<file path="src/rtl/div_seq_pkg.sv">
// Shared types and defaults for the iterative divider sequencer.
// Holds the FSM state enum and the default iteration geometry.
package div_seq_pkg;

    typedef enum logic [2:0] {
        IDLE,
        CLEAR,
        RUN,
        CAPTURE,
        DONE,
        EXC
    } state_e;

    localparam int DATA_W_DEF     = 32;
    localparam int DIV_CYCLES_DEF = 32;
    // Must satisfy 2**CNT_W > DIV_CYCLES.
    localparam int CNT_W_DEF      = 6;

endpackage

</file>
<file path="src/rtl/div_seq_if.sv">
// Bundle between control unit, sequencer and divider engine.
// slave:  sequencer side (request in, status/results/engine drive out).
// master: control unit + divider engine side.
interface div_seq_if #(
    parameter int DATA_W = 32
);
    logic              start;
    logic [DATA_W-1:0] opa;
    logic [DATA_W-1:0] opb;
    logic              busy;
    logic              done;
    logic              div_zero;
    logic [DATA_W-1:0] hi;
    logic [DATA_W-1:0] lo;
    logic              eng_ctrl;
    logic [DATA_W-1:0] eng_a;
    logic [DATA_W-1:0] eng_b;
    logic [DATA_W-1:0] eng_quot;
    logic [DATA_W-1:0] eng_rem;
    logic              eng_zero;

    modport slave (
        input  start, opa, opb,
        input  eng_quot, eng_rem, eng_zero,
        output busy, done, div_zero, hi, lo,
        output eng_ctrl, eng_a, eng_b
    );

    modport master (
        output start, opa, opb,
        output eng_quot, eng_rem, eng_zero,
        input  busy, done, div_zero, hi, lo,
        input  eng_ctrl, eng_a, eng_b
    );
endinterface

</file>
<file path="src/rtl/div_iter_counter.sv">
// Iteration counter for the divider RUN phase.
// Ports: clk, rst_n (async active-low), clr (sync clear),
//        en (increment), last (count == DIV_CYCLES-1).
module div_iter_counter #(
    parameter int DIV_CYCLES = 32,
    parameter int CNT_W      = 6
) (
    input  logic clk,
    input  logic rst_n,
    input  logic clr,
    input  logic en,
    output logic last
);
    logic [CNT_W-1:0] cnt_q;
    logic [CNT_W-1:0] cnt_d;

    always_comb begin
        cnt_d = cnt_q;
        if (clr) begin
            cnt_d = '0;
        end else if (en) begin
            cnt_d = cnt_q + 1'b1;
        end
    end

    always_ff @(posedge clk or negedge rst_n) begin
        if (!rst_n) begin
            cnt_q <= '0;
        end else begin
            cnt_q <= cnt_d;
        end
    end

    assign last = (cnt_q == CNT_W'(DIV_CYCLES - 1));

endmodule

</file>
<file path="src/rtl/div_sequencer.sv">
// Multicycle sequencer for the iterative signed divider.
// Ports: clk, reset (async active-low), bus (div_seq_if.slave):
//   start/opa/opb request; busy/done/div_zero status; hi (rem), lo (quot);
//   eng_ctrl/eng_a/eng_b to divider; eng_quot/eng_rem/eng_zero from it.
// Option: DIV_SEQ_ZERO_SHORTCUT_EN traps a zero divisor at issue.
module div_sequencer
    import div_seq_pkg::*;
#(
    parameter int DATA_W     = DATA_W_DEF,
    parameter int DIV_CYCLES = DIV_CYCLES_DEF,
    parameter int CNT_W      = CNT_W_DEF
) (
    input  logic     clk,
    input  logic     reset,
    div_seq_if.slave bus
);
    state_e            state_q;
    logic              busy_q;
    logic              done_q;
    logic              zero_q;
    logic              ctrl_q;
    logic [DATA_W-1:0] hi_q;
    logic [DATA_W-1:0] lo_q;
    logic [DATA_W-1:0] a_q;
    logic [DATA_W-1:0] b_q;
    logic              cnt_last;
    logic              cnt_clr;
    logic              cnt_en;

    assign cnt_clr = (state_q == CLEAR);
    assign cnt_en  = (state_q == RUN);

    div_iter_counter #(
        .DIV_CYCLES (DIV_CYCLES),
        .CNT_W      (CNT_W)
    ) u_cnt (
        .clk   (clk),
        .rst_n (reset),
        .clr   (cnt_clr),
        .en    (cnt_en),
        .last  (cnt_last)
    );

    always_ff @(posedge clk or negedge reset) begin
        if (!reset) begin
            state_q <= IDLE;
            busy_q  <= 1'b0;
            done_q  <= 1'b0;
            zero_q  <= 1'b0;
            ctrl_q  <= 1'b0;
            hi_q    <= '0;
            lo_q    <= '0;
            a_q     <= '0;
            b_q     <= '0;
        end else begin
            // done/div_zero are single-cycle pulses by default.
            done_q <= 1'b0;
            zero_q <= 1'b0;
            unique case (state_q)
                IDLE, DONE, EXC: begin
                    busy_q <= 1'b0;
                    ctrl_q <= 1'b0;
                    if (bus.start) begin
                        a_q <= bus.opa;
                        b_q <= bus.opb;
`ifdef DIV_SEQ_ZERO_SHORTCUT_EN
                        if (bus.opb == '0) begin
                            state_q <= EXC;
                            zero_q  <= 1'b1;
                        end else begin
                            state_q <= CLEAR;
                            busy_q  <= 1'b1;
                        end
`else
                        state_q <= CLEAR;
                        busy_q  <= 1'b1;
`endif
                    end else begin
                        state_q <= IDLE;
                    end
                end
                CLEAR: begin
                    state_q <= RUN;
                    ctrl_q  <= 1'b1;
                end
                RUN: begin
                    // Zero flag beats the count check.
                    if (bus.eng_zero) begin
                        state_q <= EXC;
                        zero_q  <= 1'b1;
                        busy_q  <= 1'b0;
                        ctrl_q  <= 1'b0;
                    end else if (cnt_last) begin
                        state_q <= CAPTURE;
                    end
                end
                CAPTURE: begin
                    hi_q    <= bus.eng_rem;
                    lo_q    <= bus.eng_quot;
                    state_q <= DONE;
                    done_q  <= 1'b1;
                    busy_q  <= 1'b0;
                    ctrl_q  <= 1'b0;
                end
                default: begin
                    state_q <= IDLE;
                    busy_q  <= 1'b0;
                    ctrl_q  <= 1'b0;
                end
            endcase
        end
    end

    assign bus.busy     = busy_q;
    assign bus.done     = done_q;
    assign bus.div_zero = zero_q;
    assign bus.hi       = hi_q;
    assign bus.lo       = lo_q;
    assign bus.eng_ctrl = ctrl_q;
    assign bus.eng_a    = a_q;
    assign bus.eng_b    = b_q;

endmodule

</file>
<file path="src/flat_wrapper.sv">
// flat-port wrapper written by rule: the top's interface ports become plain ports
module div_sequencer_flat import div_seq_pkg::*;
#(
    parameter int DATA_W     = DATA_W_DEF,
    parameter int DIV_CYCLES = DIV_CYCLES_DEF,
    parameter int CNT_W      = CNT_W_DEF
)
  (clk, reset, bus_start, bus_opa, bus_opb, bus_eng_quot, bus_eng_rem, bus_eng_zero, bus_busy, bus_done, bus_div_zero, bus_hi, bus_lo, bus_eng_ctrl, bus_eng_a, bus_eng_b);
  div_seq_if #(.DATA_W(DATA_W)) bus_i ();
  input  logic clk;
  input  logic reset;
  input wire logic [$bits(bus_i.start)-1:0] bus_start;
  input wire logic [$bits(bus_i.opa)-1:0] bus_opa;
  input wire logic [$bits(bus_i.opb)-1:0] bus_opb;
  input wire logic [$bits(bus_i.eng_quot)-1:0] bus_eng_quot;
  input wire logic [$bits(bus_i.eng_rem)-1:0] bus_eng_rem;
  input wire logic [$bits(bus_i.eng_zero)-1:0] bus_eng_zero;
  output wire logic [$bits(bus_i.busy)-1:0] bus_busy;
  output wire logic [$bits(bus_i.done)-1:0] bus_done;
  output wire logic [$bits(bus_i.div_zero)-1:0] bus_div_zero;
  output wire logic [$bits(bus_i.hi)-1:0] bus_hi;
  output wire logic [$bits(bus_i.lo)-1:0] bus_lo;
  output wire logic [$bits(bus_i.eng_ctrl)-1:0] bus_eng_ctrl;
  output wire logic [$bits(bus_i.eng_a)-1:0] bus_eng_a;
  output wire logic [$bits(bus_i.eng_b)-1:0] bus_eng_b;
  assign bus_i.start = bus_start;
  assign bus_i.opa = bus_opa;
  assign bus_i.opb = bus_opb;
  assign bus_i.eng_quot = bus_eng_quot;
  assign bus_i.eng_rem = bus_eng_rem;
  assign bus_i.eng_zero = bus_eng_zero;
  assign bus_busy = bus_i.busy;
  assign bus_done = bus_i.done;
  assign bus_div_zero = bus_i.div_zero;
  assign bus_hi = bus_i.hi;
  assign bus_lo = bus_i.lo;
  assign bus_eng_ctrl = bus_i.eng_ctrl;
  assign bus_eng_a = bus_i.eng_a;
  assign bus_eng_b = bus_i.eng_b;
  div_sequencer #(.DATA_W(DATA_W), .DIV_CYCLES(DIV_CYCLES), .CNT_W(CNT_W)) u_core (.clk(clk), .reset(reset), .bus(bus_i));
endmodule
</file>
<file path="config.mk">
export PLATFORM = ihp-sg13g2
export DESIGN_NAME = div_sequencer_flat
export DESIGN_NICKNAME = d
export VERILOG_FILES = /design/src/rtl/div_seq_pkg.sv /design/src/rtl/div_seq_if.sv /design/src/rtl/div_iter_counter.sv /design/src/rtl/div_sequencer.sv /design/src/flat_wrapper.sv
export SDC_FILE = /design/constraint.sdc
export NUM_CORES = 1
export LEC_CHECK = 0
export BUFFER_PORTS_ARGS = -buffer_cell sg13g2_buf_1
export CORE_MARGIN = 20
export CORE_UTILIZATION = 45
export DETAILED_ROUTE_END_ITERATION = 8
export PLACE_DENSITY = 0.86
export SYNTH_ARGS = -nofsm -noshare
export SYNTH_HDL_FRONTEND = slang
export SYNTH_HIERARCHICAL = 1
export SYNTH_SLANG_ARGS = --single-unit
</file>
<file path="constraint.sdc">
create_clock -name clk -period 1.53 [get_ports clk]
set_input_delay 0.2295 -clock clk [delete_from_list [all_inputs] [get_ports clk]]
set_output_delay 0.2295 -clock clk [all_outputs]
set_load 0.05 [all_outputs]
</file>
---- Yosys cells after proc, flatten, opt, wreduce, memory -nomap -nowiden ----
Cells that the tools add are included.
storage, ports and cells
  logic and storage cells ................. 38
  output and inout bits ................... 132
  register bits ........................... 141
cells by class
  reductions and logical operators ........ 5
  mux-type cells .......................... 13
  equality and inequality tests ........... 8
  add/sub/neg operators ................... 1
  bitwise gates (word level) .............. 1
operators by type and width
  cell                                                   count
  2-to-1 mux 6 bit                                       2
  one-hot mux 3 bit (4 select lines)                     1
  adder 6 x 1 -> 6 bit, second input constant            1
  equality test 3 x 2 -> 1 bit, second input constant    2
  equality test 3 bit, second input constant             2
  equality test 6 x 5 -> 1 bit, second input constant    1
  2-to-1 mux 1 bit                                       6
  2-to-1 mux 3 bit                                       2
  AND reduction 2 bit                                    2
  equality test 3 x 1 -> 1 bit, second input constant    1
  zero test 3 bit                                        1
  inequality test 3 x 2 -> 1 bit, second input constant  1
  one-hot mux 1 bit (3 select lines)                     1
  OR reduction 3 bit                                     1
  inequality test 2 bit, second input constant           1
  one-hot mux 1 bit (2 select lines)                     1
  nonzero test 2 bit                                     1
  NOT 1 bit                                              1

---- Logic depth before layout (Yosys ltp) ----
  depth in word-level cells ............... 4
  mapped depth ............................ 5
  depth with buffers taken out ............ 5

---- By module ----
The synthesis kept the hierarchy.
modules (own cells, without submodules)
  module            times used  area each (sq um)  seq. area each (sq um)  cells an instance
  div_sequencer     1           9632.6             6613.5                  304
  div_iter_counter  1           500.8              293.9                   27

---- Worst setup path before layout ----
No wires, ideal clock.
  kind .................................... register to register
  from .................................... reg u_core.state_q[1]
  to ...................................... reg u_core.u_cnt.cnt_q[4]
  buffers on the path ..................... 0
  cell stages (with the launch flop) ...... 6
  arrival time ............................ 0.964 ns
  period minus slack after synthesis ...... 1.090 ns
  setup slack ............................. 0.440 ns
  cells stage by stage .................... dfrbpq_1 -> nand2b_1 -> nor2_1 -> nand4_1 -> or3_1 -> a21oi_1
on the way
  cells in the longest elaborated chain, start to end .. 2
  elaborated cells between the ends (all ways) .. 4
ends and longest elaborated chain
  item                                 line                    text
  start, declared                      div_sequencer.sv:17     state_e state_q;
  start signal, assigned               div_sequencer.sv:46     state_q <= IDLE;
  start signal, assigned               div_sequencer.sv:75     state_q <= CLEAR;
  start signal, assigned               div_sequencer.sv:79     state_q <= IDLE;
  equality test 3 x 2 -> 1 bit         div_sequencer.sv:31     assign cnt_en = (state_q == RUN);
  net u_core.cnt_en                    div_sequencer.sv:28     logic cnt_en;
  nonzero test 2 bit (no source line)  n/a
  end signal, assigned                 div_iter_counter.sv:30  cnt_q <= cnt_d;
  end, declared                        div_iter_counter.sv:14  logic [CNT_W-1:0] cnt_q;
The timed path passes the listed nets, and every way through them passes these cells.
A chain may end at the register's enable or synchronous reset.

---- Worst setup path after layout ----
  from .................................... reg u_core.state_q[1]
  to ...................................... reg u_core.a_q[24], in the netlist u_core/bus.eng_a[24]
on the way
  cells in the longest elaborated chain, start to end .. 3
  elaborated cells between the ends (all ways) .. 5
ends and longest elaborated chain
  item                                                           line                 text
  equality test 3 bit / zero test 3 bit (equally long branches)  div_sequencer.sv:59  unique case (state_q)
  OR reduction 3 bit *                                           div_sequencer.sv:59
  AND reduction 2 bit (no source line) *                         n/a
  end signal, assigned                                           div_sequencer.sv:64  a_q <= bus.opa;
  end, declared                                                  div_sequencer.sv:24  logic [DATA_W-1:0] a_q;
Every way passes the cells marked *; elsewhere a longest branch is shown, timed or not.

==> flow_summary.yaml <==
synthesis:
  synth-seq-cells: 141
  synth.most_common_cell: "dfrbpq_1"
  syn-cell-area_um2: 10100
  synthCells: 331
  synth_area_leader_cell: "dfrbpq_1"
  syn-num-nets: 463
  ys_top_cells_by_area: "dfrbpq_1 68%, mux2_1 23%, buf_16 2.7%"
  yosys_warnings: 5
  yosysSeqAreaShare: 0.682
  synth.top_cell.area_share: 0.682
  synth_commonest_cells: "141 x dfrbpq_1, 128 x mux2_1, 7 x buf_8, 7 x nor2_1"
  avgSynthCellArea_um2: 30.6
  synth_cell_type_count: 24
  synthFlopType: "dfrbpq_1"
clock_tree:
  cts_inserted_buffers: 49
  cts-root-buf: "buf_8"
  cts_tree: "built"
  postCtsSetupBuffers: 0
  clock_sinks: 141
  clock_latency_ns: 0.36
  htree_levels: 5
  clock_path_buffers: 3
  cts_hold_buf: 0
  path_clk_slew_ns: 0.03
  post_cts_resized: 0
route:
  route.vias.total: 3782
  antenna_left: 0
  route.metal3.wl_um: 10900
  route.metal4.wl_um: 180
  wl_metal2_um: 11700
  drcViolationCount: 0
  vias_per_cell: 5.47
  wl_per_cell_um: 33.0
  first_pass_iters: 4
  wl_um: 22800
  first_iter_violations: 137
worst_setup_path:
  rr_endpoint: "u_core/bus.eng_a[24]"
  critPathArrivalTime_ns: 1.60
  path_class: "reg2reg"
  reg2reg_depth: 6
  cp-start-kind: "flip-flop"
  path_cells: "nor2b_2, nor2b_2, buf_8, buf_1, buf_1, mux2_1"
  critPathLaunch: "u_core/state_q[1]"
  worstPathRequired_ns: 1.76
  slowest_delay_ns: 0.24
  r2r_setup_slack_ns: 0.16
  cp_max_fo: 8
  r2r-start: "u_core/state_q[1]"
  cp-end-kind: "flip-flop"
  cp_slowest_cell: "dfrbpq_1"
timing:
  finClkSkew_ns: 0.00413
  relSlewSlack: 0.889
  finalHoldViolations: 0
  maxSlewViolCount: 0
  tightest_slew_ns: 0.279
  hold_slack_ns: 0.0572
  tns_ns: 0
  fmax_mhz: 732
  drv_fanout: 1
  fin_crit_sh: 0.892
  final-setup-viol-count: 0
  timing.final.crit_period_ns: 1.37
  rsz0062_at_grt: "no"
placement:
  routabilityCongestion: 0.625
  place.port_buffers: 263
  place_hpwl_um: 18900
global_routing:
  grt_overflow: 0
  grt_pass1_vias: 4301
  grt_antenna_before_repair: 0
  grt_first_pass_wirelength_um: 33200
  grt_max_degree: 17
  track_usage: 0.0828
floorplanning:
  num_rows: 38
  die_x_um: 190
  io_pins: 264
  die_height_um: 190
  dieArea_um2: 36100
  core-area_um2: 21500
  start_util: 0.471
  tap-cell-count: 0
final_layout:
  final_nets: 813
  antenna_cells: 0
  drive_gt1_frac: 0.0896
  nFillCells: 983
  area_growth_pct: 34.1
outcome:
  violations: "fanout limit"
  run_status: "complete, but fails checks"
hold_path:
  hold_depth: 2
  worstHoldPathType: "in2reg"
  worstHoldStart: "bus_eng_quot[31]"
  whs_endpoint: "u_core/bus.lo[31]"
pwr:
  peakVddDrop_mv: 12.9
  leakage_nw: 615
  power.density_nw_per_um2: 1350
run:
  drv_cap: 0
## metrics by stage
| stage | cell area, um2 | utilization | setup slack, ns | cells | total power [mW] |
|---|---|---|---|---|---|
| 2_1_floorplan | 10100 | - | 0.440 | 331 | 12.7 |
| 3_3_place_gp | 12000 | 0.558 | 0.213 | 629 | 13.9 |
| 3_5_place_dp | 12000 | 0.558 | 0.0660 | 630 | 14.1 |
| 4_1_cts | 13600 | 0.631 | 0.157 | 692 | 18.5 |
| 5_1_grt | 13600 | 0.631 | 0.0563 | 692 | 19.1 |
| 6_report | 13600 | 0.631 | 0.165 | 692 | 18.4 |
## cells in the final DEF (no fill, tap or decap)
cell type,netlist,layout
buf_2,1,6
nor2_1,7,7
nor3_1,1,1
or3_1,2,2
and2_1,1,1
buf_8,7,35
nand3b_1,1,1
nand2_1,5,5
mux2_1,128,128
buf_1,0,304
a21oi_1,6,6
nand3_1,3,3
xnor2_1,2,2
nor2b_1,3,3
or2_1,1,1
xor2_1,2,2
inv_1,2,15
nor2b_2,3,3
dfrbpq_1,141,141
o21ai_1,4,4
buf_16,6,16
nand4_1,1,1
nand2b_1,2,2
nand2_2,1,1
a21o_1,1,1
buf_4,0,1
## final cells by class
type                       count  area (um2)  area share
clock inverter                13        70.8     0.00521
sequential                   141        6910       0.508
clock buffer                  49        1500       0.111
inverter                       2        10.9    0.000801
multi-input combinational    174        2770       0.204
timing repair buffer         313        2320       0.171
## worst max-delay path by stage
stage	end	slack, ns
3_5_place_dp	u_core/bus.eng_a[24]	0.07
3_3_place_gp	u_core/bus.eng_a[30]	0.21
5_1_grt	u_core/bus.eng_a[24]	0.06
4_1_cts	u_core/bus.eng_a[24]	0.16
6_report	u_core/bus.eng_a[24]	0.16
2_1_floorplan	u_core/u_cnt/cnt_q[4]	0.44
## state kept, by name, summed over array words and instances (netlist names)
name / count
u_core/bus.eng_ctrl: 1
u_core/state_q: 3
u_core/bus.eng_a: 32
u_core/bus.done: 1
u_core/bus.div_zero: 1
u_core/bus.eng_b: 32
u_core/bus.busy: 1
u_core/bus.hi: 32
u_core/bus.lo: 32
u_core/u_cnt/cnt_q: 6
## power by group
group          internal (mW)  total [mW]  switching, mW
logic                   1.87        5.93           4.06
registers               7.43        8.05          0.616
clock network           3.12        4.41           1.29
total                   12.4        18.4           5.97
## logic make-up after synthesis
family | Yosys count | share of synthesized area
compound gates | 11 | 0.0102
buf+inv | 16 | 0.0451
simple gates | 31 | 0.0281
mux | 128 | 0.229
xor+xnor | 4 | 0.00573
flops | 141 | 0.682
## routing by layer
| metal | vias up | share of wire | GRT usage |
|---|---|---|---|
| Metal5 | - | 0 | 0 |
| Metal4 | 0 | 0.0079 | 0 |
| Metal3 | 35 | 0.48 | 0.140 |
| Metal1 | 1998 | - | - |
| Metal2 | 1749 | 0.51 | 0.197 |
## critical path, delay by kind of cell (launching register included)
family	cells	cell delay (ns)
mux	1	0.23
simple gates	2	0.32
flops	1	0.24
buf+inv	3	0.45
Power figures use the tool's default switching activity.
